## src/rtl/serial_word_collector_pkg.sv

```systemverilog
`default_nettype none
// ============================================================================
//  Module      : serial_pkg
//  Description : Types and helpers shared by the serial word collector files.
//                - out_state_t : output-stage state (EMPTY / FULL).
//                - clog2w()    : width of the bit counter for a given WIDTH.
//  Revision    : 1.0 - initial release
// ============================================================================
package serial_pkg;

    typedef enum logic [0:0] {
        EMPTY = 1'b0,
        FULL  = 1'b1
    } out_state_t;

    // A 1-bit counter is still needed for WIDTH=2, and a zero-width vector must
    // never be produced, so small widths are clamped to 1.
    function automatic int clog2w(input int width);
        return (width <= 2) ? 1 : $clog2(width);
    endfunction

endpackage
`default_nettype wire

```

## src/rtl/serial_word_collector_if.sv

```systemverilog
`default_nettype none
// ============================================================================
//  Module      : serial_word_collector_if
//  Description : Serial-in / word-out bus of the serial word collector.
//                master : serial source and word consumer (drives sin, sin_en,
//                         word_ready, clr_ovr)
//                slave  : the collector (drives word_out, word_valid,
//                         bit_cnt, overrun)
//  Revision    : 1.0 - initial release
// ============================================================================
interface serial_word_collector_if #(
    parameter int WIDTH = 8
);
    import serial_pkg::*;

    localparam int c_CNT_W = clog2w(WIDTH);

    logic               sin;
    logic               sin_en;
    logic               word_ready;
    logic               clr_ovr;
    logic [WIDTH-1:0]   word_out;
    logic               word_valid;
    logic [c_CNT_W-1:0] bit_cnt;
    logic               overrun;

    modport master (
        output sin, sin_en, word_ready, clr_ovr,
        input  word_out, word_valid, bit_cnt, overrun
    );

    modport slave (
        input  sin, sin_en, word_ready, clr_ovr,
        output word_out, word_valid, bit_cnt, overrun
    );

endinterface
`default_nettype wire

```

## src/rtl/serial_word_collector_bit_shift_cell.sv

```systemverilog
`default_nettype none
// ============================================================================
//  Module      : bit_shift_cell
//  Description : One stage of the collector shift register: a 1-bit rising-
//                edge register with load enable and asynchronous active-high
//                reset.
//  Ports       : clk  - clock
//                rst  - asynchronous active-high reset (clears o_q)
//                i_en - load enable
//                i_d  - data in
//                o_q  - registered data out
//  Revision    : 1.0 - initial release
// ============================================================================
module bit_shift_cell (
    input  wire logic clk,
    input  wire logic rst,
    input  wire logic i_en,
    input  wire logic i_d,
    output logic      o_q
);

    logic r_q;

    always_ff @(posedge clk or posedge rst) begin
        if (rst) begin
            r_q <= 1'b0;
        end else if (i_en) begin
            r_q <= i_d;
        end
    end

    assign o_q = r_q;

endmodule
`default_nettype wire

```

## src/rtl/serial_word_collector.sv

```systemverilog
`default_nettype none
// ============================================================================
//  Module      : serial_word_collector
//  Description : Assembles a registered serial bit stream into WIDTH-bit words
//                and presents them through a one-word valid/ready holding
//                register. Collection never stalls; a completed word that
//                cannot be stored is dropped and flagged by sticky overrun.
//  Ports       : clk  - clock, rising edge
//                rst  - asynchronous active-high reset
//                bus  - slave side of serial_word_collector_if:
//                       sin/sin_en    serial bit and its qualifier
//                       word_out      assembled word (stable while valid)
//                       word_valid    word_out holds an unconsumed word
//                       word_ready    consumer accepts word_out
//                       bit_cnt       bits collected toward current word
//                       overrun       sticky dropped-word flag
//                       clr_ovr       synchronous clear of overrun
//  Revision    : 1.0 - initial release
// ============================================================================
module serial_word_collector
    import serial_pkg::*;
#(
    parameter int WIDTH     = 8,
    parameter bit MSB_FIRST = 1'b1
) (
    input  wire logic               clk,
    input  wire logic               rst,
    serial_word_collector_if.slave  bus
);

    localparam int c_CNT_W = clog2w(WIDTH);
    localparam logic [c_CNT_W-1:0] c_LAST_CNT = c_CNT_W'(WIDTH - 1);

    logic               w_sin;
    logic [WIDTH-1:0]   w_shift_q;
    logic [WIDTH-1:0]   w_shift_d;
    logic               w_complete;
    logic               w_ovr_set;

    logic [c_CNT_W-1:0] r_bit_cnt;
    out_state_t         r_state;
    logic [WIDTH-1:0]   r_word_out;
    logic               r_word_valid;
    logic               r_overrun;

    // Only a definite 1 counts as 1; X or Z on the serial input becomes 0.
    assign w_sin = (bus.sin === 1'b1);

    // Next shift-register value. On the completing bit this is also the full
    // word, so the output stage loads it directly.
    generate
        if (MSB_FIRST) begin : g_msb_first
            assign w_shift_d = {w_shift_q[WIDTH-2:0], w_sin};
        end else begin : g_lsb_first
            assign w_shift_d = {w_sin, w_shift_q[WIDTH-1:1]};
        end
    endgenerate

    generate
        for (genvar gi = 0; gi < WIDTH; gi++) begin : g_shift_cell
            bit_shift_cell u_cell (
                .clk  (clk),
                .rst  (rst),
                .i_en (bus.sin_en),
                .i_d  (w_shift_d[gi]),
                .o_q  (w_shift_q[gi])
            );
        end
    endgenerate

    assign w_complete = bus.sin_en && (r_bit_cnt == c_LAST_CNT);

    // A word is dropped only when the holding register is occupied and the
    // consumer is not taking it on the same edge.
    assign w_ovr_set  = (r_state == FULL) && w_complete && !bus.word_ready;

    always_ff @(posedge clk or posedge rst) begin
        if (rst) begin
            r_bit_cnt <= '0;
        end else if (bus.sin_en) begin
            r_bit_cnt <= (r_bit_cnt == c_LAST_CNT) ? '0 : r_bit_cnt + c_CNT_W'(1);
        end
    end

    always_ff @(posedge clk or posedge rst) begin
        if (rst) begin
            r_state      <= EMPTY;
            r_word_out   <= '0;
            r_word_valid <= 1'b0;
            r_overrun    <= 1'b0;
        end else begin
            case (r_state)
                EMPTY: begin
                    if (w_complete) begin
                        r_state      <= FULL;
                        r_word_out   <= w_shift_d;
                        r_word_valid <= 1'b1;
                    end
                end
                FULL: begin
                    if (w_complete) begin
                        // Accepted-and-reloaded: stay FULL with the new word.
                        if (bus.word_ready) begin
                            r_word_out <= w_shift_d;
                        end
                    end else if (bus.word_ready) begin
                        r_state      <= EMPTY;
                        r_word_valid <= 1'b0;
                    end
                end
                default: begin
                    r_state      <= EMPTY;
                    r_word_valid <= 1'b0;
                end
            endcase

            // Set has priority over a same-cycle clear.
            r_overrun <= w_ovr_set | (r_overrun & ~bus.clr_ovr);
        end
    end

    assign bus.word_out   = r_word_out;
    assign bus.word_valid = r_word_valid;
    assign bus.bit_cnt    = r_bit_cnt;
    assign bus.overrun    = r_overrun;

endmodule
`default_nettype wire

```

## src/flat_wrapper.sv

```systemverilog
// flat-port wrapper written by rule: the top's interface ports become plain ports
module serial_word_collector_flat import serial_pkg::*;
#(
    parameter int WIDTH     = 8,
    parameter bit MSB_FIRST = 1'b1
)
  (clk, rst, bus_sin, bus_sin_en, bus_word_ready, bus_clr_ovr, bus_word_out, bus_word_valid, bus_bit_cnt, bus_overrun);
  serial_word_collector_if #(.WIDTH(WIDTH)) bus_i ();
  input  wire logic clk;
  input  wire logic rst;
  input wire logic [$bits(bus_i.sin)-1:0] bus_sin;
  input wire logic [$bits(bus_i.sin_en)-1:0] bus_sin_en;
  input wire logic [$bits(bus_i.word_ready)-1:0] bus_word_ready;
  input wire logic [$bits(bus_i.clr_ovr)-1:0] bus_clr_ovr;
  output wire logic [$bits(bus_i.word_out)-1:0] bus_word_out;
  output wire logic [$bits(bus_i.word_valid)-1:0] bus_word_valid;
  output wire logic [$bits(bus_i.bit_cnt)-1:0] bus_bit_cnt;
  output wire logic [$bits(bus_i.overrun)-1:0] bus_overrun;
  assign bus_i.sin = bus_sin;
  assign bus_i.sin_en = bus_sin_en;
  assign bus_i.word_ready = bus_word_ready;
  assign bus_i.clr_ovr = bus_clr_ovr;
  assign bus_word_out = bus_i.word_out;
  assign bus_word_valid = bus_i.word_valid;
  assign bus_bit_cnt = bus_i.bit_cnt;
  assign bus_overrun = bus_i.overrun;
  serial_word_collector #(.WIDTH(WIDTH), .MSB_FIRST(MSB_FIRST)) u_core (.clk(clk), .rst(rst), .bus(bus_i));
endmodule
```

## config.mk

```make
export PLATFORM = ihp-sg13g2
export DESIGN_NAME = serial_word_collector_flat
export DESIGN_NICKNAME = d
export VERILOG_FILES = /design/src/rtl/serial_word_collector_pkg.sv /design/src/rtl/serial_word_collector_if.sv /design/src/rtl/serial_word_collector_bit_shift_cell.sv /design/src/rtl/serial_word_collector.sv /design/src/flat_wrapper.sv
export SDC_FILE = /design/constraint.sdc
export NUM_CORES = 1
export LEC_CHECK = 0
export BUFFER_PORTS_ARGS = -buffer_cell sg13g2_buf_2
export CORE_UTILIZATION = 38
export CTS_BUF_LIST = sg13g2_buf_8 sg13g2_buf_16
export DETAILED_ROUTE_END_ITERATION = 16
export PLACE_DENSITY_LB_ADDON = 0.1
export SLEW_MARGIN = 20
export SYNTH_ARGS = -nofsm -noshare
export SYNTH_HDL_FRONTEND = slang
export SYNTH_SLANG_ARGS = --single-unit
```

## constraint.sdc

```tcl
create_clock -name clk -period 2.65 [get_ports clk]
set_clock_uncertainty 0.2 [all_clocks]
set_input_delay 0 -clock clk [delete_from_list [all_inputs] [get_ports clk]]
set_output_delay 0 -clock clk [all_outputs]
set_load 0.02 [all_outputs]
```

==> load_flow_metrics.sql, run 1 <==
INSERT INTO impl_metrics (metric_group, metric, value, unit) VALUES
('run_status', 'outcome', 'finished, final reports clean', ''),
('global_routing', 'grt-ovfl-total', '0', ''),
('critical_path', 'crit_end', 'u_core.bus.overrun', ''),
('clock_tree', 'cts.sink_count', '21', ''),
('synthesis', 'post_synth.cell_area_avg', '27.2', 'um2'),
('floorplan', 'design.core.area', '3770', 'um2'),
('global_routing', 'track_usage', '3.61', '%'),
('power', 'power.internal', '856', 'uW'),
('synthesis', 'synth.lib_cells_used.distinct', '14', ''),
('power', 'power.share.switching', '21.3', '%'),
('critical_path', 'crit_fanout', '4', ''),
('placed_design', 'post-place-cells', '75', ''),
('clock_tree', 'cts_tree', 'done', ''),
('floorplan', 'tapcell.inserted', '0', ''),
('synthesis', 'synth_fp_nets', '61', ''),
('floorplan', 'chipHeight', '97.7', 'um'),
('critical_path', 'cp_num_cells', '5', ''),
('placed_design', 'hpwl', '1550', 'um'),
('critical_path', 'timing.critical_path.to_type', 'flop', ''),
('worst_hold_path', 'hold_path.class', 'reg -> reg', ''),
('route', 'wirelength', '2080', 'um'),
('sta', 'timing_hold_violations_final', '0', ''),
('placed_design', 'port-buffer-count', '18', ''),
('route', 'route.detailed.vias_per_inst', '5.24', ''),
('synthesis', 'syn_inst', '55', ''),
('global_routing', 'grt_antenna_before_repair', '0', ''),
('global_routing', 'grt_first_pass_wirelength', '3430', 'um'),
('synthesis', 'synth_seq_area_share', '68.8', '%'),
('sta', 'max_clock_freq', '0.739', 'GHz'),
('power', 'power.switching', '231', 'uW'),
('sta', 'post-route-period-util', '51.1', '%'),
('critical_path', 'setup.reg_to_reg.worst_slack', '1.33', 'ns'),
('global_routing', 'grt_pass1_vias', '551', ''),
('sta', 'finalSetupViolations', '0', ''),
('critical_path', 'r2r.worst_path.cells', '3', ''),
('cells_and_area', 'final_util', '50.0', '%'),
('sta', 'timing.setup.tns', '0', 'ns'),
('synthesis', 'yosysWarningCount', '1', ''),
('cells_and_area', 'proportion_of_layout_cells_with_a_drive_suffix_above_1', '27.0', '%'),
('sta', 'relSlewSlack', '89.6', '%'),
('cells_and_area', 'areaGrowthSynthToFinish', '26.3', '%'),
('power', 'share_seq_of_total_power', '58.9', '%'),
('critical_path', 'worst-path-buf-inv', '3', ''),
('floorplan', 'io-pin-count', '19', ''),
('clock_tree', 'path_clk_slew', '0.03', 'ns'),
('critical_path', 'start_kind', 'primary input', ''),
('floorplan', 'die-area', '9550', 'um2'),
('sta', 'slew_viol_final', '0', ''),
('floorplan', 'num_rows', '16', ''),
('cells_and_area', 'fin_nets', '94', ''),
('route', 'remaining_drc_errors', '0', ''),
('clock_tree', 'cts_max_path_buffers', '2', ''),
('sta', 'postLayoutSetupSlackWorst', '1.30', 'ns'),
('clock_tree', 'cell_chosen_for_the_clock_root', 'sg13g2_buf_8', ''),
('synthesis', 'synth-seq-cells', '21', ''),
('power', 'power.share.combinational', '20.7', '%'),
('route', 'dr.first_iter.drc_count', '15', ''),
('cells_and_area', 'finalNonFillerCells', '89', ''),
('floorplan', 'fp.dieW', '97.7', 'um'),
('route', 'detailroute.via_count', '466', ''),
('critical_path', 'timing.critical_path.cells', 'dlygate4sd3_1, buf_2, nand4_1, o21ai_1, dlygate4sd3_1', ''),
('power', 'vdd_drop_max', '3.13', 'mV'),
('critical_path', 'critical-path-slowest-cell', 'sg13g2_dlygate4sd3_1', ''),
('critical_path', 'critical_path.max_stage_delay', '0.39', 'ns'),
('critical_path', 'cp_launch_point', 'bus_sin_en', ''),
('power', 'clock_power_share', '20.5', '%'),
('critical_path', 'worst_ep_arrival_time', '1.18', 'ns'),
('power', 'p_leak', '0.131', 'uW'),
('floorplan', 'effective_utilization_at_floorplan', '39.6', '%'),
('clock_tree', 'ctsHtreeMaxLevel', '2', ''),
('placed_design', 'place_worst_setup_slack', '1.33', 'ns');
-- logic make-up after synthesis --
logic type / Yosys count / synth area share (%)
AND/OR/NAND/NOR: 10 / 6.07
flip-flops: 21 / 68.8
XOR/XNOR: 3 / 2.91
AO/OA/AOI/OAI: 2 / 1.21
multiplexers: 15 / 18.2
buffers and inverters: 4 / 2.79
-- cell usage after synthesis --
library cell | count | area (um2)
sg13g2_nand2b_1 | 2 | 18.1
sg13g2_buf_1 | 1 | 7.26
sg13g2_xnor2_1 | 2 | 29.0
sg13g2_and2_1 | 2 | 18.1
sg13g2_nor2b_2 | 1 | 12.7
sg13g2_o21ai_1 | 2 | 18.1
sg13g2_xor2_1 | 1 | 14.5
sg13g2_nand2_1 | 3 | 21.8
sg13g2_dfrbpq_1 | 21 | 1030
sg13g2_nand3_1 | 1 | 9.07
sg13g2_mux2_1 | 15 | 272
sg13g2_buf_8 | 1 | 23.6
sg13g2_nand4_1 | 1 | 10.9
sg13g2_inv_1 | 2 | 10.9
-- final cells by class --
class                           count  area (um2)
Clock buffer                        5         118
Fill cell                         210        1890
Inverter                            2        10.9
Sequential cell                    21        1030
Timing Repair Buffer               28         290
Clock inverter                      3        16.3
Multi-Input combinational cell     30         425
-- worst min-delay path by stage --
stage	start	end	slack, ns	cells past startpoint
floorplan	bus_clr_ovr	u_core.bus.overrun	-0.08	2
global placement	bus_sin_en	u_core.bus.bit_cnt[0]	-0.03	2
detailed placement	bus_sin_en	u_core.bus.bit_cnt[0]	-0.03	2
CTS	u_core.bus.bit_cnt[2]	u_core.bus.bit_cnt[2]	0.11	1
global route	u_core.bus.word_out[0]	u_core.bus.word_out[0]	0.13	1
finish	u_core.bus.bit_cnt[2]	u_core.bus.bit_cnt[2]	0.11	1
-- cells in the final DEF, fill, tap and decap left out --
cell type,n
sg13g2_dlygate4sd3_1,6
sg13g2_buf_2,18
sg13g2_inv_1,5
sg13g2_o21ai_1,2
sg13g2_nand4_1,1
sg13g2_nand2b_1,2
sg13g2_nor2b_2,1
sg13g2_buf_8,5
sg13g2_xnor2_1,2
sg13g2_nand2_1,3
sg13g2_and2_1,2
sg13g2_dfrbpq_1,21
sg13g2_xor2_1,1
sg13g2_mux2_1,15
sg13g2_nand3_1,1
sg13g2_buf_1,4
-- stage by stage --
| step | cell area (um2) | power [uW] | hold slack (ns) |
|---|---|---|---|
| 3_3_place_gp | 1660 | 869 | -0.0330 |
| 2_1_floorplan | 1500 | 784 | -0.0754 |
| 5_1_grt | 1890 | 1150 | 0.126 |
| 4_1_cts | 1890 | 1100 | 0.110 |
| 3_5_place_dp | 1660 | 872 | -0.0300 |
| 6_report | 1890 | 1090 | 0.105 |
-- power by group through the flow --
stage	clock network (uW)	logic, uW	registers [uW]
floorplan	0	99.2	685
global placement	0	226	643
detailed placement	0	226	646
CTS	229	231	643
global route	244	247	655
finish	223	225	641
-- flip-flops by register name, indices dropped and copies added, names as in the netlist --
register / flops
u_core.bus.word_out: 8
u_core.g_shift_cell.u_cell.o_q: 7
u_core.bus.bit_cnt: 3
u_core.bus.overrun: 1
u_core.bus.word_valid: 1
u_core.r_state: 1
-- metal layers --
layer | global-route usage, % | part of all wire (%) | wire length (um) | up-vias
Metal5 | 0 | 0 | 0 | -
Metal4 | 0 | 1.3 | 28 | 0
Metal3 | 6.37 | 47 | 983 | 4
Metal2 | 8.28 | 51 | 1070 | 189
Metal1 | - | - | - | 273
-- what timing repair did --
item | CTS | global route
hold endpoints to repair | 9 | 0
gates resized for setup | 0 | 0
hold buffers | 6 | 0
Power figures use the tool's default switching activity.
==> run 2: changes to the inputs <==
==> constraint.sdc (replaced) <==
create_clock -name clk -period 1.32 [get_ports clk]
set_clock_uncertainty 0.2 [all_clocks]
set_input_delay 0 -clock clk [delete_from_list [all_inputs] [get_ports clk]]
set_output_delay 0 -clock clk [all_outputs]
set_load 0.02 [all_outputs]
==> run 2 against run 1 <==
- design area down 1.3%
- die area unchanged
- clock-buffer cell count unchanged
- wire length up 2.3%
- power up 100%
- via count up 3.2%
- hold slack worse by 0.087 ns
- first-iteration DRC count up 6.7%
- sequential power up 100%
- sequential cell count unchanged
- non-clock buffer count down 1
- largest cell class unchanged
- largest power group unchanged
==> load_flow_metrics.sql, run 2 (synthesized netlist as in run 1, its figures left out) <==
INSERT INTO impl_metrics (metric_group, metric, value, unit) VALUES
('cells_and_area', 'final_util', '49.4', '%'),
('global_routing', 'grt_antenna_before_repair', '0', ''),
('cells_and_area', 'most-common-layout-cells', 'sg13g2_dfrbpq_1 (21), sg13g2_buf_2 (18), sg13g2_mux2_1 (15)', ''),
('sta', 'timing_hold_violations_final', '0', ''),
('cells_and_area', 'areaGrowthSynthToFinish', '24.6', '%'),
('placed_design', 'port-buffer-count', '18', ''),
('critical_path', 'start_kind', 'primary input', ''),
('route', 'wl_metal3', '964', 'um'),
('route', 'drt.antenna.violating_nets', '0', ''),
('sta', 'worst_hold_slack_across_all_endpoints', '0.0184', 'ns'),
('sta', 'timing.setup.tns', '0', 'ns'),
('global_routing', 'grt_pass1_vias', '513', ''),
('floorplan', 'fp.dieW', '97.7', 'um'),
('floorplan', 'tapcell.inserted', '0', ''),
('route', 'number_of_search_and_repair_iterations_in_the_first_detailed_routing_pass', '4', ''),
('worst_hold_path', 'hold_path.class', 'in -> async', ''),
('sta', 'fanout_violations', '0', ''),
('route', 'drt-metal2-wl', '1150', 'um'),
('critical_path', 'worst_ep_arrival_time', '1.02', 'ns'),
('power', 'p_leak', '0.132', 'uW'),
('sta', 'slew_worst_pin', '0.236', 'ns'),
('sta', 'relSlewSlack', '90.6', '%'),
('critical_path', 'cp_data_required_time', '1.14', 'ns'),
('run_status', 'outcome', 'finished, final reports clean', ''),
('floorplan', 'num_rows', '16', ''),
('sta', 'post-route-period-util', '90.5', '%'),
('floorplan', 'effective_utilization_at_floorplan', '39.6', '%'),
('global_routing', 'track_usage', '3.64', '%'),
('floorplan', 'chipHeight', '97.7', 'um'),
('run', 'cap_viol_max_count', '0', ''),
('placed_design', 'hpwl', '1560', 'um'),
('cells_and_area', 'fin_nets', '93', ''),
('clock_tree', 'clkLatencyLatePin', '0.14', 'ns'),
('cells_and_area', 'largest_register_ff_count', '8', ''),
('power', 'power_per_cell_area', '1170', 'nW/um2'),
('clock_tree', 'cts-buffers-inserted', '5', ''),
('clock_tree', 'cts.sink_count', '21', ''),
('floorplan', 'io-pin-count', '19', ''),
('global_routing', 'largest_net_degree_at_the_start_of_global_routing', '9', ''),
('sta', 'finalSetupViolations', '0', ''),
('sta', 'grt_setup_unrepaired', 'no', ''),
('clock_tree', 'path_clk_slew', '0.03', 'ns'),
('placed_design', 'gpl.final_weighted_congestion', '0.496', ''),
('sta', 'postLayoutSetupSlackWorst', '0.126', 'ns'),
('cells_and_area', 'n_antenna_cell', '0', ''),
('clock_tree', 'cell_chosen_for_the_clock_root', 'sg13g2_buf_8', ''),
('floorplan', 'design.core.area', '3770', 'um2'),
('sta', 'slew_viol_final', '0', ''),
('critical_path', 'timing.critical_path.to_type', 'flop', ''),
('critical_path', 'type_of_the_worst_setup_path', 'in -> reg', ''),
('route', 'dr.first_iter.drc_count', '16', ''),
('clock_tree', 'cts_tree', 'done', ''),
('sta', 'period_needed', '1.19', 'ns'),
('power', 'report.power.total', '2180', 'uW'),
('critical_path', 'crit_fanout', '8', ''),
('cells_and_area', 'filler_instances', '210', ''),
('route', 'route.detailed.wl_per_inst', '24.2', 'um'),
('clock_tree', 'cts_max_path_buffers', '2', ''),
('route', 'metal4WireLength', '9', 'um'),
('cells_and_area', 'mostFrequentLayoutCell', 'sg13g2_dfrbpq_1', ''),
('sta', 'max_clock_freq', '0.837', 'GHz'),
('floorplan', 'die-area', '9550', 'um2'),
('global_routing', 'grt_first_pass_wirelength', '3480', 'um'),
('route', 'route.detailed.vias_per_inst', '5.47', ''),
('global_routing', 'grt-ovfl-total', '0', ''),
('route', 'detailroute.via_count', '481', ''),
('clock_tree', 'ctsHtreeMaxLevel', '2', ''),
('power', 'vdd_drop_max', '5.52', 'mV'),
('route', 'wirelength', '2130', 'um'),
('clock_tree', 'cts.repair.resized', '0', ''),
('cells_and_area', 'proportion_of_layout_cells_with_a_drive_suffix_above_1', '27.3', '%'),
('route', 'remaining_drc_errors', '0', ''),
('placed_design', 'place_worst_setup_slack', '0.161', 'ns');
[run 2: cell count changes in the layout (fill, tap and decap cells not counted)]
cell	previous run	this run
sg13g2_dlygate4sd3_1	6	4
sg13g2_buf_1	4	5
[run 2: layer usage]
metal,GRT usage [%],part of all wire (%),up-vias
Metal5,0,0,-
Metal4,0,0.42,0
Metal3,5.91,45,4
Metal2,9.06,54,209
Metal1,-,-,268
[run 2: final timing paths]
kind / startpoint / to / slack [ns] / cells after the start
setup / recovery: bus_sin_en / u_core.bus.word_out[0] / 0.13 / 5
hold / removal: rst / u_core.bus.word_out[2] / 0.02 / 2
setup reg to reg: u_core.bus.bit_cnt[0] / u_core.bus.word_out[0] / 0.17 / 3
hold reg to reg: u_core.bus.overrun / u_core.bus.overrun / 0.09 / 2
max in group asynchronous: rst / u_core.bus.bit_cnt[2] / 0.66 / 3
min in group clk: u_core.bus.overrun / u_core.bus.overrun / 0.09 / 2
[run 2: cell type report]
class                      count  area, um2  area share (%)
clock inverter                 3       16.3           0.876
timing repair buffer          27        265            14.2
multi-input combinational     30        425            22.8
sequential                    21       1030            55.2
clock buffer                   5        118            6.33
inverter                       2       10.9           0.584
[run 2: timing repair]
item	CTS	global route
hold buffers	4	0
endpoints found under the hold margin	7	0
setup buffers	0	0
[run 2: power by group]
| part | switching [uW] | internal (uW) |
|---|---|---|
| Combinational | 209 | 243 |
| Clock | 161 | 286 |
| Sequential | 92.9 | 1190 |
[run 2: per-stage QoR]
| step | instance area (um2) | std cells |
|---|---|---|
| after floorplan | 1500 | 55 |
| after global placement | 1660 | 76 |
| after detailed placement | 1660 | 76 |
| after CTS | 1860 | 88 |
| after global routing | 1860 | 88 |
| final | 1860 | 88 |
[run 2: worst max-delay path: stages]
cell and delay, ns:
sg13g2_dlygate4sd3_1 0.34, sg13g2_buf_2 0.09, sg13g2_nand4_1 0.13, sg13g2_nor2b_2 0.24
sg13g2_mux2_1 0.21
==> run 3: changes to the inputs <==
==> constraint.sdc (replaced) <==
create_clock -name clk -period 1.15 [get_ports clk]
set_clock_uncertainty 0.2 [all_clocks]
set_input_delay 0 -clock clk [delete_from_list [all_inputs] [get_ports clk]]
set_output_delay 0 -clock clk [all_outputs]
set_load 0.02 [all_outputs]
==> run 3 against run 2 <==
- cell count is 4.5% higher
- setup slack lost 0.055 ns
- critical path depth rose by 1
- sequential share of layout area is 1.9 points lower
- non-clock buffer count rose by 4
- wire length up 1.6%
- the flow now finishes with violations (hold timing)
- hold slack worse by 0.030 ns
- global-route usage increased by 0.056 points
- core utilization up 1.7 points
- via count stayed put
- first-iteration DRC count increased by 13%
- combinational power increased by 27%
==> load_flow_metrics.sql, run 3 (synthesized netlist as in run 1, its figures left out) <==
INSERT INTO impl_metrics (metric_group, metric, value, unit) VALUES
('critical_path', 'setup.reg_to_reg.worst_slack', '0.08', 'ns'),
('sta', 'timing.setup.tns', '0', 'ns'),
('worst_hold_path', 'worst_hold_startpoint', 'bus_sin_en', ''),
('global_routing', 'track_usage', '3.70', '%'),
('worst_hold_path', 'sink_of_the_worst_hold_path', 'u_core.r_state', ''),
('clock_tree', 'ctsHtreeMaxLevel', '2', ''),
('cells_and_area', 'most-common-layout-cells', 'sg13g2_dfrbpq_1 (21), sg13g2_buf_2 (19), sg13g2_mux2_1 (15)', ''),
('floorplan', 'tapcell.inserted', '0', ''),
('critical_path', 'cp_data_required_time', '0.97', 'ns'),
('sta', 'worst_hold_slack_across_all_endpoints', '-0.0114', 'ns'),
('power', 'power_per_cell_area', '1320', 'nW/um2'),
('worst_hold_path', 'timing.hold.worst_path_depth', '4', ''),
('floorplan', 'die-area', '9550', 'um2'),
('power', 'vdd_drop_max', '5.81', 'mV'),
('cells_and_area', 'proportion_of_layout_cells_with_a_drive_suffix_above_1', '28.3', '%'),
('cells_and_area', 'filler_instances', '209', ''),
('critical_path', 'start_kind', 'primary input', ''),
('floorplan', 'io-pin-count', '19', ''),
('route', 'detailroute.via_count', '481', ''),
('route', 'route.detailed.vias_per_inst', '5.23', ''),
('sta', 'relSlewSlack', '92.3', '%'),
('power', 'report.power.total', '2550', 'uW'),
('placed_design', 'port-buffer-count', '18', ''),
('cells_and_area', 'n_antenna_cell', '0', ''),
('cells_and_area', 'mostFrequentLayoutCell', 'sg13g2_dfrbpq_1', ''),
('global_routing', 'grt_first_pass_wirelength', '3460', 'um'),
('critical_path', 'timing.critical_path.to_type', 'flop', ''),
('clock_tree', 'cts.sink_count', '21', ''),
('sta', 'finalSetupViolations', '0', ''),
('sta', 'slew_viol_final', '0', ''),
('critical_path', 'crit_fanout', '8', ''),
('critical_path', 'worst_ep_arrival_time', '0.90', 'ns'),
('sta', 'max_clock_freq', '0.926', 'GHz'),
('route', 'wirelength', '2160', 'um'),
('critical_path', 'critical-path-slowest-cell', 'sg13g2_dlygate4sd3_1', ''),
('cells_and_area', 'sequential_cell_area', '1030', 'um2'),
('global_routing', 'grt_pass1_vias', '553', ''),
('sta', 'period_needed', '1.08', 'ns'),
('power', 'p_leak', '0.130', 'uW'),
('route', 'remaining_drc_errors', '0', ''),
('critical_path', 'r2r.worst_path.cells', '3', ''),
('cells_and_area', 'multi_input_area', '425', 'um2'),
('route', 'drt.antenna.violating_nets', '0', ''),
('sta', 'slew_worst_pin', '0.193', 'ns'),
('floorplan', 'fp.dieW', '97.7', 'um'),
('clock_tree', 'clkLatencyLatePin', '0.14', 'ns'),
('run_status', 'failed_checks', 'hold timing', ''),
('route', 'dr.first_iter.drc_count', '18', ''),
('global_routing', 'largest_net_degree_at_the_start_of_global_routing', '9', ''),
('placed_design', 'hpwl', '1530', 'um'),
('cells_and_area', 'areaGrowthSynthToFinish', '29.0', '%'),
('run', 'cap_viol_max_count', '0', ''),
('run_status', 'outcome', 'complete, but fails checks', ''),
('floorplan', 'design.core.area', '3770', 'um2'),
('clock_tree', 'post-cts-setup-buffers', '0', ''),
('clock_tree', 'cts_max_path_buffers', '2', ''),
('critical_path', 'type_of_the_worst_setup_path', 'in -> reg', ''),
('floorplan', 'effective_utilization_at_floorplan', '39.6', '%'),
('clock_tree', 'cell_chosen_for_the_clock_root', 'sg13g2_buf_8', ''),
('clock_tree', 'cts_tree', 'done', ''),
('placed_design', 'gpl.final_weighted_congestion', '0.498', ''),
('sta', 'post-route-period-util', '93.9', '%'),
('sta', 'timing_hold_violations_final', '1', ''),
('worst_hold_path', 'hold_path.class', 'in -> reg', ''),
('route', 'number_of_search_and_repair_iterations_in_the_first_detailed_routing_pass', '2', ''),
('global_routing', 'grt_antenna_before_repair', '0', ''),
('critical_path', 'timing.critical_path.cells', 'dlygate4sd3_1, buf_2, nand2b_1, nor2b_2, buf_8, mux2_1', ''),
('sta', 'fanout_violations', '0', ''),
('cells_and_area', 'largest_register_ff_count', '8', ''),
('critical_path', 'crit-reg2reg-launch', 'u_core.bus.bit_cnt[0]', ''),
('sta', 'grt_setup_unrepaired', 'no', ''),
('route', 'route.detailed.wl_per_inst', '23.5', 'um'),
('global_routing', 'grt-ovfl-total', '0', ''),
('cells_and_area', 'fin_nets', '97', ''),
('clock_tree', 'cts-buffers-inserted', '5', ''),
('critical_path', 'crit-reg2reg-capture', 'u_core.bus.bit_cnt[0]', ''),
('floorplan', 'chipHeight', '97.7', 'um'),
('critical_path', 'critical_path.max_stage_delay', '0.34', 'ns'),
('clock_tree', 'path_clk_slew', '0.03', 'ns'),
('floorplan', 'num_rows', '16', '');
run 3: worst max path at each step:
stage                                startpoint                endpoint  slack (ns)  cells past startpoint
after CTS                        bus_word_ready  u_core.bus.word_out[4]        0.04                      6
after detailed placement  u_core.bus.bit_cnt[1]  u_core.bus.word_out[6]        0.08                      4
after global routing             bus_word_ready  u_core.bus.word_out[0]        0.03                      6
after global placement    u_core.bus.bit_cnt[2]  u_core.bus.word_out[2]        0.11                      4
final                            bus_word_ready  u_core.bus.word_out[4]        0.07                      6
after floorplan           u_core.bus.bit_cnt[0]  u_core.bus.word_out[0]        0.01                      4
run 3: where the power goes:
part	switching (uW)	internal, uW
Combinational	256	319
Clock	184	328
Sequential	103	1370
run 3: repair_timing:
action                                  CTS  global route
gates resized for setup                   0             1
endpoints found under the setup margin    0             2
hold buffers                              5             1
endpoints found under the hold margin    11             2
run 3: critical path, delay by kind of cell:
| kind | cells | cell delay [ns] |
|---|---|---|
| muxes | 1 | 0.16 |
| buffers and inverters | 3 | 0.51 |
| and+or+nand+nor | 2 | 0.22 |
run 3: per-layer routing:
layer / up-vias / routed length, um / track usage [%]
Metal1: 276 / - / -
Metal2: 205 / 1190 / 8.91
Metal3: 0 / 969 / 6.22
Metal4: 0 / 0 / 0
Metal5: - / 0 / 0
run 3: area by class of cell:
type,instances,area share [%]
Clock inverter,3,0.847
Inverter,2,0.564
Multi-Input combinational cell,30,22.0
Timing Repair Buffer,31,17.1
Sequential cell,21,53.3
Clock buffer,5,6.11
run 3: stage by stage:
step | area [um2] | hold slack (ns) | instances | utilization (%) | setup slack [ns]
after floorplan | 1500 | -0.0754 | 55 | - | 0.0125
after global placement | 1690 | -0.0190 | 78 | 44.7 | 0.106
after detailed placement | 1690 | -0.0160 | 78 | 44.7 | 0.0770
after CTS | 1900 | -0.127 | 91 | 50.4 | 0.0367
after global routing | 1930 | 0.00977 | 92 | 51.1 | 0.0325
final | 1930 | -0.0114 | 92 | 51.1 | 0.0706
